This design was run with modified .lib files in place of the original ASAP7 PDK's. Gate delays, capacitances and power were changed (see the excerpt below), so these are not the results of the original ASAP7. The PDK's .lef, .gds and wire RC files are unchanged.

[src/rtl/fft_input_buffer.sv]
// fft_input_buffer
//   Stage-1 feeder for a 16-point radix-2 DIF FFT. Real time-domain samples
//   are converted to Q16.16 and collected into one of two 16-entry banks.
//   When a bank fills, the banks swap. The full bank is then drained as
//   eight butterfly operand pairs, x[k] and x[k+8], one pair per cycle.
//   Each pair is issued together with its twiddle W16^k.
//
// Ports
//   clk, rst             clock, asynchronous active-high reset
//   in_valid, in_data    input sample stream, Q(IN_W-IN_FRAC).IN_FRAC signed
//   valid                operand pair + twiddle valid
//   real_b, imag_b       upper-half operand x[k], Q16.16
//   real_a, imag_a       lower-half operand x[k+8], Q16.16
//   Real_coff, Imag_coff twiddle W16^k, Q16.16
//   pair_idx             k of the current pair (0..7)
//   frame_last           high with valid on the k=7 pair
module fft_input_buffer #(
  parameter int IN_W    = 16,
  parameter int IN_FRAC = 8
) (
  input  logic                   clk,
  input  logic                   rst,
  input  logic                   in_valid,
  input  logic signed [IN_W-1:0] in_data,
  output logic                   valid,
  output logic signed [31:0]     real_b,
  output logic signed [31:0]     imag_b,
  output logic signed [31:0]     real_a,
  output logic signed [31:0]     imag_a,
  output logic signed [31:0]     Real_coff,
  output logic signed [31:0]     Imag_coff,
  output logic [2:0]             pair_idx,
  output logic                   frame_last
);

  typedef enum logic {IDLE, DRAIN} state_t;

  state_t             state, state_nxt;
  logic [2:0]         cnt, cnt_nxt;
  logic [3:0]         wr_cnt;
  logic               fill_sel;
  logic               drain_req;
  logic               issue;
  logic [2:0]         issue_k;
  logic               rd_sel;
  logic signed [31:0] sample_ext, sample_q;
  logic [31:0]        bank [2][16];

  // Sign-extend, then align the binary point to bit 16. No rounding or saturation.
  assign sample_ext = 32'(in_data);
  assign sample_q   = sample_ext <<< (16 - IN_FRAC);

  assign drain_req  = in_valid && (wr_cnt == 4'd15);

  function automatic logic signed [31:0] tw_re(input logic [2:0] k);
    case (k)
      3'd0: tw_re =  32'sd65536;
      3'd1: tw_re =  32'sd60547;
      3'd2: tw_re =  32'sd46341;
      3'd3: tw_re =  32'sd25080;
      3'd4: tw_re =  32'sd0;
      3'd5: tw_re = -32'sd25080;
      3'd6: tw_re = -32'sd46341;
      default: tw_re = -32'sd60547;
    endcase
  endfunction

  function automatic logic signed [31:0] tw_im(input logic [2:0] k);
    case (k)
      3'd0: tw_im =  32'sd0;
      3'd1: tw_im = -32'sd25080;
      3'd2: tw_im = -32'sd46341;
      3'd3: tw_im = -32'sd60547;
      3'd4: tw_im = -32'sd65536;
      3'd5: tw_im = -32'sd60547;
      3'd6: tw_im = -32'sd46341;
      default: tw_im = -32'sd25080;
    endcase
  endfunction

  // Bank storage needs no reset. A write during reset is harmless because
  // wr_cnt is held at 0 and the frame restarts at entry 0.
  always_ff @(posedge clk) begin
    if (in_valid) bank[fill_sel][wr_cnt] <= sample_q;
  end

  always_ff @(posedge clk or posedge rst) begin
    if (rst) begin
      wr_cnt   <= '0;
      fill_sel <= 1'b0;
    end else if (in_valid) begin
      wr_cnt <= wr_cnt + 4'd1;
      if (wr_cnt == 4'd15) fill_sel <= ~fill_sel;
    end
  end

  always_ff @(posedge clk or posedge rst) begin
    if (rst) begin
      state <= IDLE;
      cnt   <= '0;
    end else begin
      state <= state_nxt;
      cnt   <= cnt_nxt;
    end
  end

  // The k=0 pair is issued at the edge that accepts the 16th sample.
  // This gives valid a one-cycle latency with registered outputs.
  // At that edge the bank swap has not yet happened, so k=0 is read from
  // the current fill bank. Entries 0 and 8 are already stable there.
  // The pairs k=1..7 are read from the bank that was just swapped out.
  always_comb begin
    state_nxt = state;
    cnt_nxt   = cnt;
    issue     = 1'b0;
    issue_k   = cnt;
    rd_sel    = ~fill_sel;
    case (state)
      IDLE: begin
        if (drain_req) begin
          issue     = 1'b1;
          issue_k   = 3'd0;
          rd_sel    = fill_sel;
          state_nxt = DRAIN;
          cnt_nxt   = 3'd1;
        end
      end
      DRAIN: begin
        issue = 1'b1;
        if (cnt == 3'd7) begin
          state_nxt = IDLE;
          cnt_nxt   = 3'd0;
        end else begin
          cnt_nxt = cnt + 3'd1;
        end
      end
      default: state_nxt = IDLE;
    endcase
  end

  // Data outputs only load on an issue, so they hold while valid is low.
  always_ff @(posedge clk or posedge rst) begin
    if (rst) begin
      valid      <= 1'b0;
      frame_last <= 1'b0;
      pair_idx   <= '0;
      real_b     <= '0;
      imag_b     <= '0;
      real_a     <= '0;
      imag_a     <= '0;
      Real_coff  <= '0;
      Imag_coff  <= '0;
    end else begin
      valid      <= issue;
      frame_last <= issue && (issue_k == 3'd7);
      if (issue) begin
        pair_idx  <= issue_k;
        real_b    <= bank[rd_sel][{1'b0, issue_k}];
        real_a    <= bank[rd_sel][{1'b1, issue_k}];
        imag_b    <= '0;
        imag_a    <= '0;
        Real_coff <= tw_re(issue_k);
        Imag_coff <= tw_im(issue_k);
      end
    end
  end

endmodule

[config.mk]
export PLATFORM = asap7
export DESIGN_NAME = fft_input_buffer
export DESIGN_NICKNAME = d
export VERILOG_FILES = /design/src/rtl/fft_input_buffer.sv
export SDC_FILE = /design/constraint.sdc
export NUM_CORES = 1
export LEC_CHECK = 0
export ABC_AREA = 0
export BC_NLDM_LIB_FILES = /design/modified/asap7sc7p5t_AO_RVT_FF_nldm_211120.lib /design/modified/asap7sc7p5t_INVBUF_RVT_FF_nldm_220122.lib /design/modified/asap7sc7p5t_OA_RVT_FF_nldm_211120.lib /design/modified/asap7sc7p5t_SIMPLE_RVT_FF_nldm_211120.lib /design/modified/asap7sc7p5t_SEQ_RVT_FF_nldm_220123.lib
export BUFFER_PORTS_ARGS = -buffer_cell BUFx2_ASAP7_75t_R
export CAP_MARGIN = 5
export CORE_AREA = 2 2 28.4 28.6
export CORNER = BC
export CTS_CLUSTER_SIZE = 14
export DETAILED_ROUTE_END_ITERATION = 7
export DIE_AREA = 0 0 30.4 30.6
export GPL_TIMING_DRIVEN = 0
export PLACE_DENSITY = 0.81
export SETUP_SLACK_MARGIN = 5.0
export SLEW_MARGIN = 20
export SYNTH_ARGS = -nofsm -noshare
export SYNTH_HDL_FRONTEND = slang
export SYNTH_SLANG_ARGS = --single-unit
[constraint.sdc]
# times in ps, capacitances in fF
create_clock -name clk -period 240 [get_ports clk]
set_input_delay 24 -clock clk [delete_from_list [all_inputs] [get_ports clk]]
set_output_delay 24 -clock clk [all_outputs]
set_load 1 [all_outputs]
[asap7_excerpts/config.mk]
# Excerpt of asap7/config.mk
# The design's config.mk overrides what is set with ?=.
export DONT_USE_CELLS          = *x1p*_ASAP7* *xp*_ASAP7*
export DONT_USE_CELLS          += SDF* ICG*
export IO_PLACER_H             ?= M4
export IO_PLACER_V             ?= M5
export PLACE_DENSITY ?= 0.60
export MIN_ROUTING_LAYER       ?= M2
export MIN_CLK_ROUTING_LAYER   ?= M4
export MAX_ROUTING_LAYER       ?= M7
[asap7_excerpts/tech.lef]
# Excerpt of asap7/lef/asap7_tech_1x_201209.lef
LAYER M2
  TYPE ROUTING ;
  DIRECTION HORIZONTAL ;
  WIDTH 0.018 ;
  PITCH 0.045 0.036 ;
END M2
LAYER M3
  TYPE ROUTING ;
  DIRECTION VERTICAL ;
  PITCH 0.036 ;
  WIDTH 0.018 ;
END M3
LAYER M4
  TYPE ROUTING ;
  DIRECTION HORIZONTAL ;
  PITCH 0.048 ;
  WIDTH 0.024 ;
END M4
LAYER M5
  TYPE ROUTING ;
  DIRECTION VERTICAL ;
  PITCH 0.048 ;
  WIDTH 0.024 ;
END M5
LAYER M6
  TYPE ROUTING ;
  DIRECTION HORIZONTAL ;
  PITCH 0.064 ;
  WIDTH 0.032 ;
END M6
LAYER M7
  TYPE ROUTING ;
  DIRECTION VERTICAL ;
  PITCH 0.064 ;
  WIDTH 0.032 ;
  TYPE ROUTING ;
  DIRECTION VERTICAL ;
END M7
# Excerpt of asap7/lef/asap7sc7p5t_28_R_1x_220121a.lef
SITE asap7sc7p5t
  CLASS CORE ;
  SIZE 0.054 BY 0.270 ;
END asap7sc7p5t
[asap7_excerpts/setRC.tcl]
# Excerpt of asap7/setRC.tcl
# kohm/um and fF/um, for estimates until the routed wires are extracted.
set_layer_rc -layer M2 -resistance 4.62311E-02 -capacitance 1.84542E-01
set_layer_rc -layer M3 -resistance 3.63251E-02 -capacitance 1.53955E-01
set_layer_rc -layer M4 -resistance 2.03083E-02 -capacitance 1.89434E-01
set_layer_rc -layer M5 -resistance 1.93005E-02 -capacitance 1.71593E-01
set_layer_rc -layer M6 -resistance 1.18619E-02 -capacitance 1.76146E-01
set_layer_rc -layer M7 -resistance 1.25311E-02 -capacitance 1.47030E-01
set_wire_rc -signal -resistance 3.23151E-02 -capacitance 1.73323E-01
set_wire_rc -clock -resistance 5.13971E-02 -capacitance 1.44549E-01
[asap7_excerpts/modified/cells.lib]
/* modified .lib (not the original values) */
/* An excerpt, not the whole library; the values are the modified ones that the flow read. Cells:
   for some kinds of gate, the type with the most total area after synthesis of the first run. Some
   cells of the worst setup path after layout of the first run are included. Some of that path's
   arcs have their delay table, with only the index points near the path's slews and loads. Of an
   arc's conditions, only those that set its delay on the path are kept. Further tables are
   examples, with their first few index points only. Units and nominal conditions, the same in each
   file, are given once. Everything else is left out. */
/* /design/modified/asap7sc7p5t_AO_RVT_FF_nldm_211120.lib (modified) */
library (asap7sc7p5t_AO_RVT_FF_nldm_211120) {
  delay_model : table_lookup;
  capacitive_load_unit (1,ff);
  leakage_power_unit : "1pW";
  time_unit : "1ps";
  voltage_unit : "1V";
  nom_voltage : 0.77;
  lu_table_template (delay_template_7x7_x1) {
    variable_1 : input_net_transition;
    variable_2 : total_output_net_capacitance;
  }
  power_lut_template (power_template_7x7_x1) {
    variable_1 : input_transition_time;
    variable_2 : total_output_net_capacitance;
  }
  cell (AO21x1_ASAP7_75t_R) {
    area : 0.08748;
    leakage_power () {
      value : 90.2166;
    }
    pin (Y) {
      direction : output;
      function : "(A1 * A2) + (B)";
      internal_power () {
        related_pin : "B";
        when : "(!A1 * !A2)";
        rise_power (power_template_7x7_x1) {
          index_1 ("5, 10, 20");
          index_2 ("0.72, 1.44");
          values ( \
            "0.11958, 0.125206", \
            "0.113839, 0.118468", \
            "0.110477, 0.114673" \
          );
        }
      }
    }
    pin (A1) {
      direction : input;
      capacitance : 0.663409;
    }
    pin (A2) {
      direction : input;
      capacitance : 0.678565;
    }
    pin (B) {
      direction : input;
      capacitance : 0.678875;
    }
  }
  cell (AO32x1_ASAP7_75t_R) {
    area : 0.11664;
    pin (Y) {
      direction : output;
      function : "(A1 * A2 * A3) + (B1 * B2)";
      timing () {
        related_pin : "B2";
        timing_sense : positive_unate;
        timing_type : combinational;
        when : "(A1 * A2 * !A3 * B1)";
        cell_rise (delay_template_7x7_x1) {
          index_1 ("20, 40");
          index_2 ("0.72, 1.44, 2.88");
          values ( \
            "13.3512, 15.2697, 18.4752", \
            "15.197, 17.1601, 20.4106" \
          );
        }
      }
    }
    pin (A1) {
      direction : input;
      capacitance : 0.594848;
    }
    pin (A2) {
      direction : input;
      capacitance : 0.502619;
    }
    pin (A3) {
      direction : input;
      capacitance : 0.553669;
    }
    pin (B1) {
      direction : input;
      capacitance : 0.519923;
    }
    pin (B2) {
      direction : input;
      capacitance : 0.474105;
    }
  }
}
/* /design/modified/asap7sc7p5t_INVBUF_RVT_FF_nldm_220122.lib (modified) */
library (asap7sc7p5t_INVBUF_RVT_FF_nldm_211120) {
  lu_table_template (delay_template_7x7_x1) {
    variable_1 : input_net_transition;
    variable_2 : total_output_net_capacitance;
  }
  cell (BUFx2_ASAP7_75t_R) {
    area : 0.0729;
    leakage_power () {
      value : 143.515;
    }
    pin (Y) {
      direction : output;
      function : "A";
    }
    pin (A) {
      direction : input;
      capacitance : 0.652057;
    }
  }
  cell (BUFx5_ASAP7_75t_R) {
    area : 0.11664;
    pin (Y) {
      direction : output;
      function : "A";
      timing () {
        related_pin : "A";
        timing_sense : positive_unate;
        timing_type : combinational;
        cell_rise (delay_template_7x7_x1) {
          index_1 ("10, 20");
          index_2 ("11.52, 23.04");
          values ( \
            "17.2286, 22.226", \
            "19.5687, 24.5428" \
          );
        }
      }
    }
    pin (A) {
      direction : input;
      capacitance : 0.783768;
    }
  }
  cell (INVx1_ASAP7_75t_R) {
    area : 0.04374;
    leakage_power () {
      value : 38.4871;
    }
    pin (Y) {
      direction : output;
      function : "!A";
      timing () {
        related_pin : "A";
        timing_sense : negative_unate;
        timing_type : combinational;
        cell_rise (delay_template_7x7_x1) {
          index_1 ("5, 10, 20");
          index_2 ("0.72, 1.44, 2.88");
          values ( \
            "4.37585, 6.03971, 9.29781", \
            "5.62111, 7.45655, 10.7", \
            "7.38339, 9.82141, 13.6632" \
          );
        }
      }
    }
    pin (A) {
      direction : input;
      capacitance : 0.656367;
    }
  }
}
/* /design/modified/asap7sc7p5t_OA_RVT_FF_nldm_211120.lib (modified) */
library (asap7sc7p5t_OA_RVT_FF_nldm_211120) {
  lu_table_template (delay_template_7x7_x1) {
    variable_1 : input_net_transition;
    variable_2 : total_output_net_capacitance;
  }
  cell (OA21x2_ASAP7_75t_R) {
    area : 0.10206;
    leakage_power () {
      value : 279.407;
    }
    pin (Y) {
      direction : output;
      function : "(A1 * B) + (A2 * B)";
    }
    pin (A1) {
      direction : input;
      capacitance : 0.828598;
    }
    pin (A2) {
      direction : input;
      capacitance : 0.868977;
    }
    pin (B) {
      direction : input;
      capacitance : 0.85267;
    }
  }
  cell (OA33x2_ASAP7_75t_R) {
    area : 0.1458;
    pin (Y) {
      direction : output;
      function : "(A1 * B1) + (A1 * B2) + (A1 * B3) + (A2 * B1) + (A2 * B2) + (A2 * B3) + (A3 * B1) + (A3 * B2) + (A3 * B3)";
      timing () {
        related_pin : "B1";
        timing_sense : positive_unate;
        timing_type : combinational;
        when : "(A1 * !A2 * !A3 * !B2 * !B3)";
        cell_rise (delay_template_7x7_x1) {
          index_1 ("10, 20, 40");
          index_2 ("1.44, 2.88, 5.76");
          values ( \
            "14.6035, 16.4921, 19.6771", \
            "16.753, 18.6378, 21.8154", \
            "20.3059, 22.1991, 25.3914" \
          );
        }
      }
    }
    pin (A1) {
      direction : input;
      capacitance : 0.775232;
    }
    pin (A2) {
      direction : input;
      capacitance : 0.736205;
    }
    pin (A3) {
      direction : input;
      capacitance : 0.822146;
    }
    pin (B1) {
      direction : input;
      capacitance : 0.821202;
    }
    pin (B2) {
      direction : input;
      capacitance : 0.795172;
    }
    pin (B3) {
      direction : input;
      capacitance : 0.869505;
    }
  }
}
/* /design/modified/asap7sc7p5t_SIMPLE_RVT_FF_nldm_211120.lib (modified) */
library (asap7sc7p5t_SIMPLE_RVT_FF_nldm_250407) {
  lu_table_template (delay_template_7x7) {
    variable_1 : input_net_transition;
    variable_2 : total_output_net_capacitance;
  }
  power_lut_template (power_template_7x7) {
    variable_1 : input_transition_time;
    variable_2 : total_output_net_capacitance;
  }
  cell (AND2x2_ASAP7_75t_R) {
    area : 0.08748;
    cell_leakage_power : 153.534;
    leakage_power () {
      value : 153.534;
    }
    pin (Y) {
      direction : output;
      function : "(A * B)";
    }
    pin (A) {
      direction : input;
      capacitance : 0.582493;
    }
    pin (B) {
      direction : input;
      capacitance : 0.594321;
    }
  }
  cell (AND5x2_ASAP7_75t_R) {
    area : 0.2916;
    pin (Y) {
      direction : output;
      function : "(A * B * C * D * E)";
      timing () {
        related_pin : "A";
        timing_sense : positive_unate;
        timing_type : combinational;
        cell_rise (delay_template_7x7) {
          index_1 ("20, 40");
          index_2 ("5.76, 11.52, 23.04");
          values ( \
            "35.9919, 45.9615, 63.7716", \
            "40.2903, 50.409, 68.2619" \
          );
        }
      }
    }
    pin (A) {
      direction : input;
      capacitance : 1.11923;
    }
    pin (B) {
      direction : input;
      capacitance : 1.06976;
    }
    pin (C) {
      direction : input;
      capacitance : 1.1025;
    }
    pin (D) {
      direction : input;
      capacitance : 1.0682;
    }
    pin (E) {
      direction : input;
      capacitance : 1.05613;
    }
  }
  cell (NAND2x1_ASAP7_75t_R) {
    area : 0.08748;
    cell_leakage_power : 87.6274;
    leakage_power () {
      value : 87.6274;
    }
    pin (Y) {
      direction : output;
      function : "(!A) + (!B)";
      timing () {
        related_pin : "A";
        timing_sense : negative_unate;
        timing_type : combinational;
        cell_rise (delay_template_7x7) {
          index_1 ("5, 10, 20");
          index_2 ("0.72, 1.44, 2.88");
          values ( \
            "4.88561, 6.14704, 8.59906", \
            "5.91821, 7.18717, 9.65588", \
            "7.74541, 9.25527, 11.8213" \
          );
        }
      }
    }
    pin (A) {
      direction : input;
      capacitance : 1.26241;
    }
    pin (B) {
      direction : input;
      capacitance : 1.26424;
    }
  }
  cell (NOR2x1_ASAP7_75t_R) {
    area : 0.08748;
    cell_leakage_power : 96.3331;
    leakage_power () {
      value : 96.3331;
    }
    pin (Y) {
      direction : output;
      function : "(!A * !B)";
      timing () {
        related_pin : "A";
        timing_sense : negative_unate;
        timing_type : combinational;
        cell_rise (delay_template_7x7) {
          index_1 ("5, 10, 20");
          index_2 ("0.72, 1.44, 2.88");
          values ( \
            "7.13901, 9.12662, 13.0141", \
            "8.42133, 10.4724, 14.3794", \
            "10.0734, 12.5188, 16.8601" \
          );
        }
      }
      internal_power () {
        related_pin : "B";
        rise_power (power_template_7x7) {
          index_1 ("5, 10, 20");
          index_2 ("0.72, 1.44, 2.88");
          values ( \
            "0.565294, 0.578358, 0.588865", \
            "0.550769, 0.561603, 0.57588", \
            "0.548202, 0.553699, 0.562805" \
          );
        }
      }
    }
    pin (A) {
      direction : input;
      capacitance : 1.42717;
    }
    pin (B) {
      direction : input;
      capacitance : 1.44649;
    }
  }
  cell (OR3x1_ASAP7_75t_R) {
    area : 0.08748;
    cell_leakage_power : 84.4558;
    leakage_power () {
      value : 84.4558;
    }
    pin (Y) {
      direction : output;
      function : "(A) + (B) + (C)";
      timing () {
        related_pin : "A";
        timing_sense : positive_unate;
        timing_type : combinational;
        cell_rise (delay_template_7x7) {
          index_1 ("5, 10");
          index_2 ("0.72, 1.44");
          values ( \
            "9.78582, 11.8248", \
            "11.1644, 13.2059" \
          );
        }
      }
    }
    pin (A) {
      direction : input;
      capacitance : 0.634084;
    }
    pin (B) {
      direction : input;
      capacitance : 0.594791;
    }
    pin (C) {
      direction : input;
      capacitance : 0.62688;
    }
  }
  cell (TIEHIx1_ASAP7_75t_R) {
    area : 0.04374;
    cell_leakage_power : 1.34051;
    leakage_power () {
      value : 1.34051;
    }
    pin (H) {
      direction : output;
      function : "1";
    }
  }
  cell (XNOR2x2_ASAP7_75t_R) {
    area : 0.16038;
    cell_leakage_power : 222.286;
    leakage_power () {
      value : 222.286;
    }
    pin (Y) {
      direction : output;
      function : "(A * B) + (!A * !B)";
      timing () {
        related_pin : "A";
        timing_sense : non_unate;
        timing_type : combinational;
        cell_rise (delay_template_7x7) {
          index_1 ("5, 10");
          index_2 ("1.44, 2.88");
          values ( \
            "18.2471, 20.2424", \
            "19.2638, 21.2639" \
          );
        }
      }
    }
    pin (A) {
      direction : input;
      capacitance : 1.04977;
    }
    pin (B) {
      direction : input;
      capacitance : 0.98391;
    }
  }
}
/* /design/modified/asap7sc7p5t_SEQ_RVT_FF_nldm_220123.lib (modified) */
library (asap7sc7p5t_SEQ_RVT_FF_nldm_220123) {
  lu_table_template (delay_template_7x7) {
    variable_1 : input_net_transition;
    variable_2 : total_output_net_capacitance;
  }
  power_lut_template (passive_power_template_7x1) {
    variable_1 : input_transition_time;
  }
  cell (DFFASRHQNx1_ASAP7_75t_R) {
    area : 0.37908;
    pin (QN) {
      direction : output;
      function : "IQN";
      timing () {
        related_pin : "CLK";
        timing_sense : non_unate;
        timing_type : rising_edge;
        cell_rise (delay_template_7x7) {
          index_1 ("5, 10");
          index_2 ("1.44, 2.88, 5.76");
          values ( \
            "34.4044, 39.3596, 47.5859", \
            "35.7008, 40.6584, 48.883" \
          );
        }
      }
    }
    pin (CLK) {
      direction : input;
      capacitance : 0.583656;
    }
    pin (D) {
      direction : input;
      capacitance : 0.723178;
    }
    pin (RESETN) {
      direction : input;
      capacitance : 0.931374;
    }
    pin (SETN) {
      direction : input;
      capacitance : 1.35077;
    }
    ff (IQN,IQNN) {
      clear : "!SETN";
      clocked_on : "CLK";
      next_state : "!D";
      preset : "!RESETN";
    }
  }
  cell (DFFHQNx1_ASAP7_75t_R) {
    area : 0.2916;
    leakage_power () {
      value : 179.331;
    }
    pin (QN) {
      direction : output;
      function : "IQN";
    }
    pin (CLK) {
      direction : input;
      capacitance : 0.605532;
      internal_power () {
        when : "(!D * !QN)";
        fall_power (passive_power_template_7x1) {
          index_1 ("5, 10, 20");
          values ( \
            "1.09491, 1.08607, 1.0782" \
          );
        }
      }
    }
    pin (D) {
      direction : input;
      capacitance : 0.720766;
    }
    ff (IQN,IQNN) {
      clocked_on : "CLK";
      next_state : "!D";
    }
  }
}
# results with the modified .lib
Word-level counts from Yosys, hierarchy flattened
Memory sizes are Yosys's and may differ from the RTL's.
Cells that the tools add are included.
{"block": "word_totals", "regBits": 142, "mem_bits_rw": 768, "output_inout_bits": 197, "wordCells": 63, "n_memories": 1}
{"block": "classes", "n_addsub": 2, "magnitude_cmp": 4, "eq_ne": 10, "muxes": 23, "n_bitwise": 5, "n_reduce_logical": 7}
{"memory": "bank", "depth": 2, "word_bits": 384, "read_ports": 1, "rd_clocked_by_memory_dff": 0, "write_ports": 1, "line_no": "47", "rtl": "logic [31:0] bank [2][16];"}
{"operator": "$mux 512", "count": 1}
{"operator": "$bmux 32 s4", "count": 2}
{"operator": "$pmux 32 s7", "count": 1}
{"operator": "$mux 32", "count": 5}
{"operator": "$demux 32 s4", "count": 1}
{"operator": "$pmux 32 s4", "count": 1}
{"operator": "$eq 3x3->1 const B", "count": 5}
{"operator": "$ge 5x5->1 const B", "count": 3}
{"operator": "$mux 3", "count": 4}
{"operator": "$not 4->5", "count": 2}
{"operator": "$eq 3x2->1 const B", "count": 2}
{"operator": "$pmux 3 s2", "count": 1}
{"operator": "$lt 5x1->1 const B", "count": 1}
{"operator": "$mux 1", "count": 5}
{"operator": "$not 3->5", "count": 1}
{"operator": "$add 4x1->4 const B", "count": 1}
{"operator": "$eq 4x4->1 const B", "count": 1}
{"operator": "$pmux 1 s2", "count": 2}
{"operator": "$reduce_or 2->1", "count": 2}
{"operator": "$add 3x1->3 const B", "count": 1}
{"operator": "$eq 3x1->1 const B", "count": 1}
{"operator": "$logic_and 1x1->1", "count": 3}
{"operator": "$logic_not 3->1", "count": 1}
{"operator": "$ne 2x2->1 const B", "count": 1}
{"operator": "other kinds (2)", "count": 3}

Logic depth before layout (Yosys ltp)
Gate-level depths: netlist of the first run.
{"block": "depth", "depth_word": 8, "mapped_depth": 11}

Worst setup path after synthesis of the first run
OpenSTA, ideal clock, no wires.
{"block": "synth_path", "path_kind": "register to register", "from": "reg wr_cnt[2]", "to": "reg real_b[30]", "t_arrival_ps": 198.3, "t_required_ps": 227.3, "setup_slack_ps": 29.0, "stages_incl_launch_ff": 11, "cell_sequence": "DFFASRHQNx1 OR2x2 OR5x1 BUFx6f BUFx4f BUFx2 BUFx2 OAI22x1 AND2x2 OAI21x1 AOI22x1"}
{"block": "synth_between", "elab_chain_len": 8}
{"item": "from (decl)", "line_no": "40", "rtl": "logic [3:0] wr_cnt;"}
{"item": "from (signal assigned)", "line_no": "92", "rtl": "wr_cnt <= wr_cnt + 4'd1;"}
{"item": "$eq 4x4->1 *", "line_no": "53", "rtl": "assign drain_req = in_valid && (wr_cnt == 4'd15);"}
{"item": "$logic_and 1x1->1 *", "line_no": "53"}
{"item": "$mux 1 or $mux 3 (tied branches)", "line_no": "120", "rtl": "if (drain_req) begin"}
{"item": "$mux 1 or $mux 3 (tied branches)", "line_no": "118", "rtl": "case (state)"}
{"item": "$mem_v2 2x384 or $not 3->5 (tied branches)"}
{"item": "$bmux 32 s4", "line_no": "158", "rtl": "real_b <= bank[rd_sel][{1'b0, issue_k}];"}
{"item": "$mux 32 (implied by the code) (2 in series)", "line_no": "158"}
{"item": "to (signal assigned)", "line_no": "158"}
{"item": "to (decl)", "line_no": "26", "rtl": "output logic signed [31:0] real_b,"}
Every way passes the cells marked *; elsewhere a longest branch is shown, timed or not. The select of a mux whose other input is x is not followed.
A chain may end at the register's enable or synchronous reset.

Worst setup path in the final report of the first run
{"block": "layout_path", "from": "reg state", "to": "reg real_a[30]"}
{"block": "layout_between", "elab_chain_len": 5}
{"item": "from (decl)", "line_no": "38", "rtl": "state_t state, state_nxt;"}
{"item": "from (signal assigned)", "line_no": "102", "rtl": "state <= state_nxt;"}
{"item": "$mux 1 or $mux 3 (tied branches)", "line_no": "118"}
{"item": "$mem_v2 2x384 or $not 4->5 (tied branches)"}
{"item": "$bmux 32 s4", "line_no": "159", "rtl": "real_a <= bank[rd_sel][{1'b1, issue_k}];"}
{"item": "$mux 32 (implied by the code) (2 in series)", "line_no": "159"}
{"item": "to (signal assigned)", "line_no": "159"}
{"item": "to (decl)", "line_no": "28", "rtl": "output logic signed [31:0] real_a,"}
Parallel ways exist; a longest one is shown, timed or not. The select of a mux whose other input is x is not followed.

Use of the excerpt's cells after synthesis of the first run
{"cell": "DFFHQNx1", "count": 512, "area_um2": 149.299}
{"cell": "AO21x1", "count": 547, "area_um2": 47.852}
{"cell": "NOR2x1", "count": 368, "area_um2": 32.193}
{"cell": "BUFx2", "count": 436, "area_um2": 31.784}
{"cell": "DFFASRHQNx1", "count": 65, "area_um2": 24.640}
{"cell": "OA21x2", "count": 205, "area_um2": 20.922}
{"cell": "NAND2x1", "count": 217, "area_um2": 18.983}
{"cell": "AND2x2", "count": 145, "area_um2": 12.685}
{"cell": "INVx1", "count": 139, "area_um2": 6.080}
{"cell": "OR3x1", "count": 64, "area_um2": 5.599}
{"cell": "OA33x2", "count": 16, "area_um2": 2.333}
{"cell": "AO32x1", "count": 16, "area_um2": 1.866}
{"cell": "XNOR2x2", "count": 6, "area_um2": 0.962}
{"cell": "TIEHIx1", "count": 1, "area_um2": 0.044}
{"cell": "other types (24)", "count": 470, "area_um2": 59.034}
{"cell": "all cells", "count": 3207, "area_um2": 414.276}

Slew, load and delay along the final worst setup path of the first run
Loads are pin plus wire capacitance. Wire resistance can move a delay away from a plain table lookup.
{"block": "layout_path_start", "path_kind": "register to register", "launch_clock_arrival_ps": 63.1}
{"cell": "DFFASRHQNx1", "pins": "CLK->QN", "edges": "rise->rise", "wire_delay_in_ps": 0.0, "input_slew_ps": 8.6, "output_load_fF": 2.06, "arc_delay_ps": 37.4}
{"cell": "BUFx2", "pins": "A->Y", "edges": "rise->rise", "wire_delay_in_ps": 0.1, "input_slew_ps": 19.2, "output_load_fF": 9.35, "arc_delay_ps": 20.1}
{"cell": "AND5x2", "pins": "A->Y", "edges": "rise->rise", "wire_delay_in_ps": 3.1, "input_slew_ps": 26.8, "output_load_fF": 3.44, "arc_delay_ps": 33.3}
{"cell": "BUFx5", "pins": "A->Y", "edges": "rise->rise", "wire_delay_in_ps": 0.2, "input_slew_ps": 19.8, "output_load_fF": 13.85, "arc_delay_ps": 19.3}
{"cell": "BUFx2", "pins": "A->Y", "edges": "rise->rise", "wire_delay_in_ps": 1.9, "input_slew_ps": 18.5, "output_load_fF": 11.21, "arc_delay_ps": 21.5}
{"cell": "BUFx2", "pins": "A->Y", "edges": "rise->rise", "wire_delay_in_ps": 3.9, "input_slew_ps": 31.8, "output_load_fF": 7.50, "arc_delay_ps": 20.8}
{"cell": "AO21x1", "pins": "B->Y", "edges": "rise->rise", "wire_delay_in_ps": 0.2, "input_slew_ps": 20.6, "output_load_fF": 6.57, "arc_delay_ps": 19.4}
{"cell": "AO32x1", "pins": "B2->Y", "edges": "rise->rise", "wire_delay_in_ps": 2.3, "input_slew_ps": 31.7, "output_load_fF": 2.35, "arc_delay_ps": 18.1}
{"cell": "OA33x2", "pins": "B1->Y", "edges": "rise->rise", "wire_delay_in_ps": 0.8, "input_slew_ps": 14.2, "output_load_fF": 0.84, "arc_delay_ps": 14.7}
{"block": "layout_capture", "t_arrival_ps": 280.3, "t_required_ps": 284.5, "setup_slack_ps": 4.2}

# results with the modified .lib
==> results.yml, run 1 <==
run_status:
  outcome: "finished clean"
global_route:
  grt_pass1_vias: 28500
  grt_start_max_net_pins: 28
  grt_usage: 0.161
  grt_first_pass_wirelength_um: 18200
  grt.overflow.total: 0
clock_network:
  cts_tree: "done"
  cts_sinks: 577
  clk_path_buf_depth: 3
  clk_latency_ps: 64
  cts_root_buf: "BUFx8"
  htree_levels: 2
  numCtsBuffers: 47
  clk_pin_slew_ps: 10
worst_setup_path:
  cp-start-kind: "register"
  arrival_ps: 280
  crit_type: "reg -> reg"
  critical_path.max_fanout: 10
  max_stage_delay_ps: 37
  crit_chain: "BUFx2 > AND5x2 > BUFx5 > BUFx2 > BUFx2 > AO21x1 > AO32x1 > OA33x2"
  required_ps: 285
  cpMaxStageDelayCell: "DFFASRHQNx1"
  crit_top_cell: "BUFx2"
  cp-end-kind: "register"
yosys:
  netlist_instances: 3207
  syn_area_per_cell_um2: 0.129
  synthArstFlopShare: 0.113
  synth.distinct_cells: 38
  syn_area_um2: 414
  ys.warnings.count: 1
  ys_seq_elements: 577
  ys_seq_area_frac: 0.420
  synthFlopType: "DFFHQNx1"
sta:
  finalHoldViolCount: 0
  rsz0062_at_grt: "yes"
  skew_ps: 8.93
  relSlewSlack: 0.790
  period_minus_slack_ps: 236
  fin_ws_ps: 4.24
  tns_ps: 0
  setup_viol: 0
  fmax_mhz: 4240
  hold_ws_ps: 3.80
  timing.final.crit_share: 0.982
  finalMaxSlewViolations: 0
  tightest_slew_ps: 67.2
hold_path:
  min_path_type: "in -> reg"
power:
  leakagePower_uw: 0.410
  ir_drop_mv: 22.2
  power_density_nw_per_um2: 60400
placed_design:
  place.gp.congestion: 0.706
  dp.cells: 3729
  hpwlAfterDp_um: 9550
  io_buffers: 133
  pre_cts_ws_ps: 0.780
finish:
  area_delta_synth_final_pct: 11.2
  nNetsFinal: 3623
  diodes: 0
  drive_gt1_frac: 0.356
  post-route-util: 0.669
  final_cells: 3866
route:
  drt_iter0_drc: 851
  dr.pass1.iters: 5
  viasPerCell: 8.65
  drc: 0
  ant_nets: 0
  routed_wl_um: 13100
  num_vias: 33400
  wl_per_cell_um: 3.38
floorplan:
  rows: 97
  io_pins: 216
  die_y_um: 30.6
  die-area_um2: 930
  coreArea_um2: 689
  start_util: 0.601
  die_w_um: 30.4
run:
  maxCapViolations: 0
final timing paths:
path                       startpoint           end  cells after the start  slack [ps]
hold reg to reg            real_b[16]    real_b[16]                      1          31
setup / recovery                state    real_a[30]                      8           4
max in group asynchronous         rst  Imag_coff[9]                      8         190
setup reg to reg                state    real_a[30]                      8           4
min in group asynchronous         rst  Real_coff[8]                      7           8
hold / removal             in_data[7]   bank[0][79]                      4           4
sequential cells by signal, summed over array words and instances, names as in the netlist:
register / count
Real_coff: 12
bank: 512
cnt: 3
wr_cnt: 4
Imag_coff: 8
pair_idx: 2
state: 1
valid: 1
real_b: 16
real_a: 16
frame_last: 1
fill_sel: 1
metrics by stage:
stage	cell area (um^2)	total power, uW
final	461	27800
after global routing	461	28200
after CTS	460	27500
after global placement	437	24000
after detailed placement	438	24200
after floorplan	421	22100
cells in the mapped netlist (2+ instances only):
cell,number,share of area
AND5x1,3,0.00084
INVx1,139,0.015
OA33x2,16,0.0056
BUFx4f,2,0.00056
AND3x1,26,0.0055
OR2x2,19,0.0040
AO21x1,547,0.12
OR5x1,2,0.00056
NOR2x1,368,0.078
OAI21x1,19,0.0053
AO211x2,7,0.0039
AO221x1,97,0.034
OR4x1,18,0.0044
AO32x1,16,0.0045
NAND2x1,217,0.046
OA211x2,122,0.034
BUFx3,15,0.0032
OAI22x1,40,0.014
AOI21x1,19,0.0053
AOI22x1,16,0.0056
OA22x2,25,0.0088
AO22x1,16,0.0051
DFFASRHQNx1,65,0.059
BUFx2,436,0.077
AND4x1,13,0.0032
OA21x2,205,0.051
BUFx6f,5,0.0018
OR3x1,64,0.014
DFFHQNx1,512,0.36
AND2x2,145,0.031
XNOR2x2,6,0.0023
layer usage:
layer / track usage / vias to the layer above / wire, um
M1: - / 11500 / -
M2: 0.342 / 17600 / 3800
M3: 0.315 / 3786 / 5960
M4: 0.0811 / 519 / 2600
M5: 0.0507 / 37 / 687
M6: 0 / 2 / 26
M7: 0.000479 / - / 4
cells in the final DEF, fill, tap and decap left out, types with 3 or more instances in the layout:
cell and instances:
XNOR2x2 6, NAND2x1 215, AND3x1 25, BUFx4f 4, BUFx6f 5, OR3x1 64
BUFx8 5, OAI21x1 19, AO32x1 16, AOI22x1 16, INVx1 135, AO211x2 7
BUFx16f 45, OR4x1 18, OA33x2 16, OR2x2 19, OA22x2 25, OA21x2 205
OAI22x1 40, AO21x1 547, BUFx2 646, TIELOx1 81, DFFASRHQNx1 65, TIEHIx1 65
AOI21x1 19, DFFHQNx1 512, AND4x1 13, AO22x1 16, BUFx3 21, AO221x1 97
NOR2x1 367, OA211x2 122, NAND2x2 3, AND2x2 144, INVx2 5
cell families (layout without fill, tap and decap cells):
group / after synthesis / after routing / synth area share
xor gates and xnor gates: 7 / 7 / 0.00271
buffers and inverters: 598 / 870 / 0.0970
DFF: 577 / 577 / 0.420
AOI/OAI and AO/OA: 1146 / 1146 / 0.293
other: 2 / 146 / 0.000211
and+or+nand+nor: 877 / 877 / 0.187
where the power goes:
part	internal, uW	total (uW)	switching [uW]
clock network	1810	3390	1580
registers	10600	12400	1780
logic	6180	12100	5910
worst max-delay path, delay by kind of cell (launching register included):
family / cells / cell delay, ps
AND/OR/NAND/NOR: 1 / 33
AO/OA/AOI/OAI: 3 / 52
flip-flops: 1 / 37
buffers and inverters: 4 / 82
layout make-up:
type | count | area (um^2)
tie cells | 146 | 6.39
clock buffers | 65 | 15.9
well taps | 243 | 7.09
fillers | 3459 | 228
repair buffers | 204 | 15.4
plain buffers | 458 | 34.2
inverters | 140 | 6.20
multi-input cells | 2030 | 201
clock inverters | 3 | 0.948
flip-flops and latches | 577 | 174
repair_timing:
item,in CTS,in global routing
setup buffers,2,3
hold buffers,64,0
pin swaps,1,2
endpoints found under the hold margin,114,0
resized for setup,6,11
setup endpoints to repair,30,36
(Power assumes the default switching activity.)
==> inputs of run 2 (changes only) <==
- CAP_MARGIN: 5 -> default
- CORE_AREA: 2 2 28.4 28.6 -> 2 2 40.6 40.8
- DIE_AREA: 0 0 30.4 30.6 -> 0 0 42.6 42.8
- PLACE_DENSITY: 0.81 -> default
# results with the modified .lib
==> results.yml, run 2 (synthesis gave the netlist of run 1 again) <==
run_status:
  outcome: "finished clean"
sta:
  hold_ws_ps: 7.20
  finalHoldViolCount: 0
  setup_viol: 0
  timing.final.crit_share: 0.997
  rsz0062_at_grt: "yes"
  tightest_slew_ps: 97.2
  period_minus_slack_ps: 239
  fin_ws_ps: 0.800
  skew_ps: 8.53
  relSlewSlack: 0.696
  finalMaxSlewViolations: 0
  fmax_mhz: 4180
  tns_ps: 0
power:
  power_density_nw_per_um2: 60000
  ir_drop_mv: 13.3
  leakagePower_uw: 0.413
placed_design:
  hpwlAfterDp_um: 10300
  place.gp.congestion: 0.628
  io_buffers: 133
  pre_cts_ws_ps: -2.02
floorplan:
  die_y_um: 42.8
  coreArea_um2: 1490
  die_w_um: 42.6
  io_pins: 216
  start_util: 0.279
  die-area_um2: 1820
  rows: 143
finish:
  post-route-util: 0.313
  mostFrequentLayoutCell: "BUFx2"
  multi_input_area_um2: 201
  fill_cells: 6741
  largest_register_ffs: 512
  largest-register: "bank"
  reg_top3: "bank (512), real_a (16), real_b (16)"
  register_area_um2: 174
  final_cell_mix: "BUFx2, AO21x1, DFFHQNx1"
  diodes: 0
  drive_gt1_frac: 0.359
  area_delta_synth_final_pct: 12.3
  nNetsFinal: 3634
global_route:
  grt_pass1_vias: 27000
  grt.overflow.total: 0
  grt_busiest_layer: "M2"
  gr-usage-m3: 0.174
  grt_first_pass_wirelength_um: 19200
  grtUsagem4: 0.0301
  grt_util_m2: 0.207
  grt_start_max_net_pins: 32
  grt_usage: 0.0889
worst_setup_path:
  arrival_ps: 283
  crit_type: "reg -> reg"
  critical_path.max_fanout: 10
  required_ps: 284
  cp-start-kind: "register"
  cp-end-kind: "register"
route:
  routed_wl_um: 14200
  dr.pass1.iters: 4
  drc: 0
  wl_per_cell_um: 3.57
  viasPerCell: 8.20
  ant_nets: 0
  drt_iter0_drc: 886
  num_vias: 32700
clock_network:
  clk_latency_ps: 63
  htree_levels: 2
  cts_root_buf: "BUFx8"
  numCtsBuffers: 47
  clk_pin_slew_ps: 11
  cts_tree: "done"
  cts_sinks: 577
  clk_path_buf_depth: 3
hold_path:
  min_path_type: "in -> reg"
run:
  maxCapViolations: 0
[run 2: cell types whose count changed in the layout (fill, tap and decap cells not counted), sizes merged]
cell,change
BUF,+7
CKINVDC,-2
NOR2,+1
AND3,+1
[run 2: what timing repair did]
action,4_1_cts,5_1_grt
resized for setup,16,28
hold endpoints to repair,189,0
setup endpoints to repair,37,71
pin swaps,2,1
gates cloned,1,1
hold buffers,74,0
setup buffers,2,2
[run 2: cell type report]
| type | count | share of cell area |
|---|---|---|
| clock buffers | 63 | 0.0344 |
| tie cells | 146 | 0.0137 |
| inverters | 140 | 0.0133 |
| plain buffers | 458 | 0.0746 |
| flip-flops and latches | 577 | 0.374 |
| well taps | 358 | 0.0224 |
| repair buffers | 213 | 0.0346 |
| clock inverters | 1 | 0.000407 |
| multi-input cells | 2032 | 0.433 |
[run 2: where the power goes]
| group | switching [uW] | internal, uW | total [uW] |
|---|---|---|---|
| logic | 5970 | 6230 | 12200 |
| clock network | 1580 | 1810 | 3390 |
| registers | 1740 | 10600 | 12300 |
| total | 9290 | 18600 | 27900 |
[run 2: through the flow]
step	cell area (um^2)	cells	total power, uW
after floorplan	421	3351	22100
after global placement	441	3842	24200
after detailed placement	441	3844	24300
after CTS	464	3985	27700
after global routing	465	3988	28400
final	465	3988	27900
[run 2: per-layer routing]
layer	wire (um)	up-vias
M4	1800	340
M7	0	-
M2	5290	18200
M5	563	7
M6	4	0
M1	-	11500
M3	6580	2633
[run 2: critical path: stages, from the launching register on]
cell and delay [ps]:
DFFASRHQNx1 42, OR2x2 22, OR5x1 35, BUFx6f 15
BUFx2 22, BUFx4f 21, OAI22x1 9, AO221x1 17
AO32x1 16, OA33x2 15
[run 2: worst paths after layout]
| path | end | slack [ps] | startpoint | depth (start not counted) |
|---|---|---|---|---|
| min reg2reg | real_b[22] | 31 | real_b[22] | 1 |
| max | real_a[30] | 0.8 | wr_cnt[2] | 9 |
| min | bank[0][315] | 7 | in_data[3] | 5 |
| max in group asynchronous | frame_last | 145 | rst | 9 |
| min in group asynchronous | real_b[17] | 10 | rst | 7 |
| max reg2reg | real_a[30] | 0.8 | wr_cnt[2] | 9 |
==> inputs of run 3 (changes only) <==
- CORE_AREA: 2 2 40.6 40.8 -> 2 2 29.6 29.8
- DIE_AREA: 0 0 42.6 42.8 -> 0 0 31.6 31.8
- PLACE_DENSITY: default -> 0.75
# results with the modified .lib
==> results.yml, run 3 (synthesis gave the netlist of run 1 again) <==
route:
  wl_per_cell_um: 3.43
  drc: 0
  drt_iter0_drc: 1100
  viasPerCell: 8.57
  num_vias: 33300
  routed_wl_um: 13300
  dr.pass1.iters: 5
  ant_nets: 0
floorplan:
  io_pins: 216
  rows: 102
  die_y_um: 31.8
  die_w_um: 31.6
  start_util: 0.546
  die-area_um2: 1000
  coreArea_um2: 758
run_status:
  outcome: "finished clean"
finish:
  diodes: 0
  drive_gt1_frac: 0.357
  final_cell_mix: "BUFx2, AO21x1, DFFHQNx1"
  reg_top3: "bank (512), real_a (16), real_b (16)"
  fill_cells: 3808
  mostFrequentLayoutCell: "BUFx2"
  nNetsFinal: 3626
  largest_register_ffs: 512
  largest-register: "bank"
  area_delta_synth_final_pct: 11.4
worst_setup_path:
  r2r_slack_ps: 1
  critical_path.max_fanout: 10
  required_ps: 285
  cp-end-kind: "register"
  arrival_ps: 284
  crit_type: "reg -> reg"
  cp-start-kind: "register"
sta:
  skew_ps: 7.26
  timing.final.crit_share: 0.995
  period_minus_slack_ps: 239
  finalMaxSlewViolations: 0
  setup_viol: 0
  finalHoldViolCount: 0
  tightest_slew_ps: 61.5
  rsz0062_at_grt: "yes"
  fmax_mhz: 4190
  relSlewSlack: 0.808
  fin_ws_ps: 1.29
power:
  ir_drop_mv: 18.7
  fin_total_pwr_uw: 27900
  leakagePower_uw: 0.410
  power.share.switching: 0.333
  internal-power_uw: 18600
  power_density_nw_per_um2: 60400
  p_sw_uw: 9290
  clkPwrFrac: 0.122
  seqPwrFrac: 0.443
  power_frac_comb: 0.434
placed_design:
  pre_cts_ws_ps: -1.53
  hpwlAfterDp_um: 9720
  io_buffers: 133
  place.gp.congestion: 0.683
global_route:
  grt_usage: 0.153
  grt.overflow.total: 0
  grt_first_pass_wirelength_um: 18500
  grt_pass1_vias: 28400
  grt_start_max_net_pins: 29
hold_path:
  min_path_type: "in -> reg"
clock_network:
  clk_pin_slew_ps: 10
  cts_tree: "done"
  htree_levels: 2
  cts_sinks: 577
  cts_root_buf: "BUFx8"
  clk_latency_ps: 60
  numCtsBuffers: 47
  clk_path_buf_depth: 3
run:
  maxCapViolations: 0
## run 3: final cells by class
| class | instances | area (um^2) | area share |
|---|---|---|---|
| tap | 256 | 7.46 | 0.0162 |
| clock inverter | 3 | 0.948 | 0.00205 |
| tie | 146 | 6.39 | 0.0138 |
| timing repair buffer | 206 | 15.6 | 0.0338 |
| clock buffer | 68 | 16.1 | 0.0349 |
| inverter | 140 | 6.18 | 0.0134 |
| buffer | 458 | 34.1 | 0.0740 |
| multi-input combinational | 2031 | 201 | 0.435 |
| sequential | 577 | 174 | 0.377 |
## run 3: worst paths after layout
| path | end | cells past startpoint | from |
|---|---|---|---|
| min | wr_cnt[0] | 4 | in_valid |
| min reg2reg | real_b[13] | 1 | real_b[13] |
| min in group asynchronous | Real_coff[8] | 7 | rst |
| max | real_a[13] | 9 | wr_cnt[3] |
| max in group asynchronous | real_a[8] | 8 | rst |
| max reg2reg | real_a[13] | 9 | wr_cnt[3] |
## run 3: critical path: stages, from the launching register on
cell	delay, ps
DFFASRHQNx1	40
OR2x2	20
OR5x1	35
BUFx6f	15
BUFx2	21
BUFx3	22
OAI22x1	10
AO221x1	17
AO32x1	16
OA33x2	14
## run 3: timing repair
item | CTS | global route
endpoints found under the hold margin | 135 | 0
pin swaps | 1 | 1
cloned | 1 | 0
gates resized for setup | 5 | 10
hold buffers | 66 | 0
endpoints found under the setup margin | 27 | 57
setup buffers | 2 | 3
## run 3: power groups by stage
stage | Combinational, uW | Clock, uW | Sequential, uW
3_3_place_gp | 11600 | 0 | 12400
3_5_place_dp | 11700 | 0 | 12500
2_1_floorplan | 9880 | 0 | 12300
6_report | 12100 | 3410 | 12400
5_1_grt | 12400 | 3500 | 12400
4_1_cts | 11900 | 3390 | 12300
## run 3: per-layer routing
| metal | global-route usage | wire, um | vias up |
|---|---|---|---|
| M1 | - | - | 11500 |
| M2 | 0.331 | 4170 | 17700 |
| M3 | 0.300 | 6080 | 3514 |
| M4 | 0.0698 | 2360 | 497 |
| M5 | 0.0461 | 662 | 36 |
| M6 | 0.00247 | 49 | 0 |
| M7 | 0 | 0 | - |
## run 3: per-stage QoR
step,util,hold slack [ps],cell area (um^2),setup TNS [ps],cells
after floorplan,-,25.1,421,0,3351
after global placement,0.577,31.5,438,-1.39,3740
after detailed placement,0.578,31.5,438,-4.74,3742
after CTS,0.608,0.0282,461,0,3882
after global routing,0.609,0.559,462,0,3885
final,0.609,2.31,462,0,3885
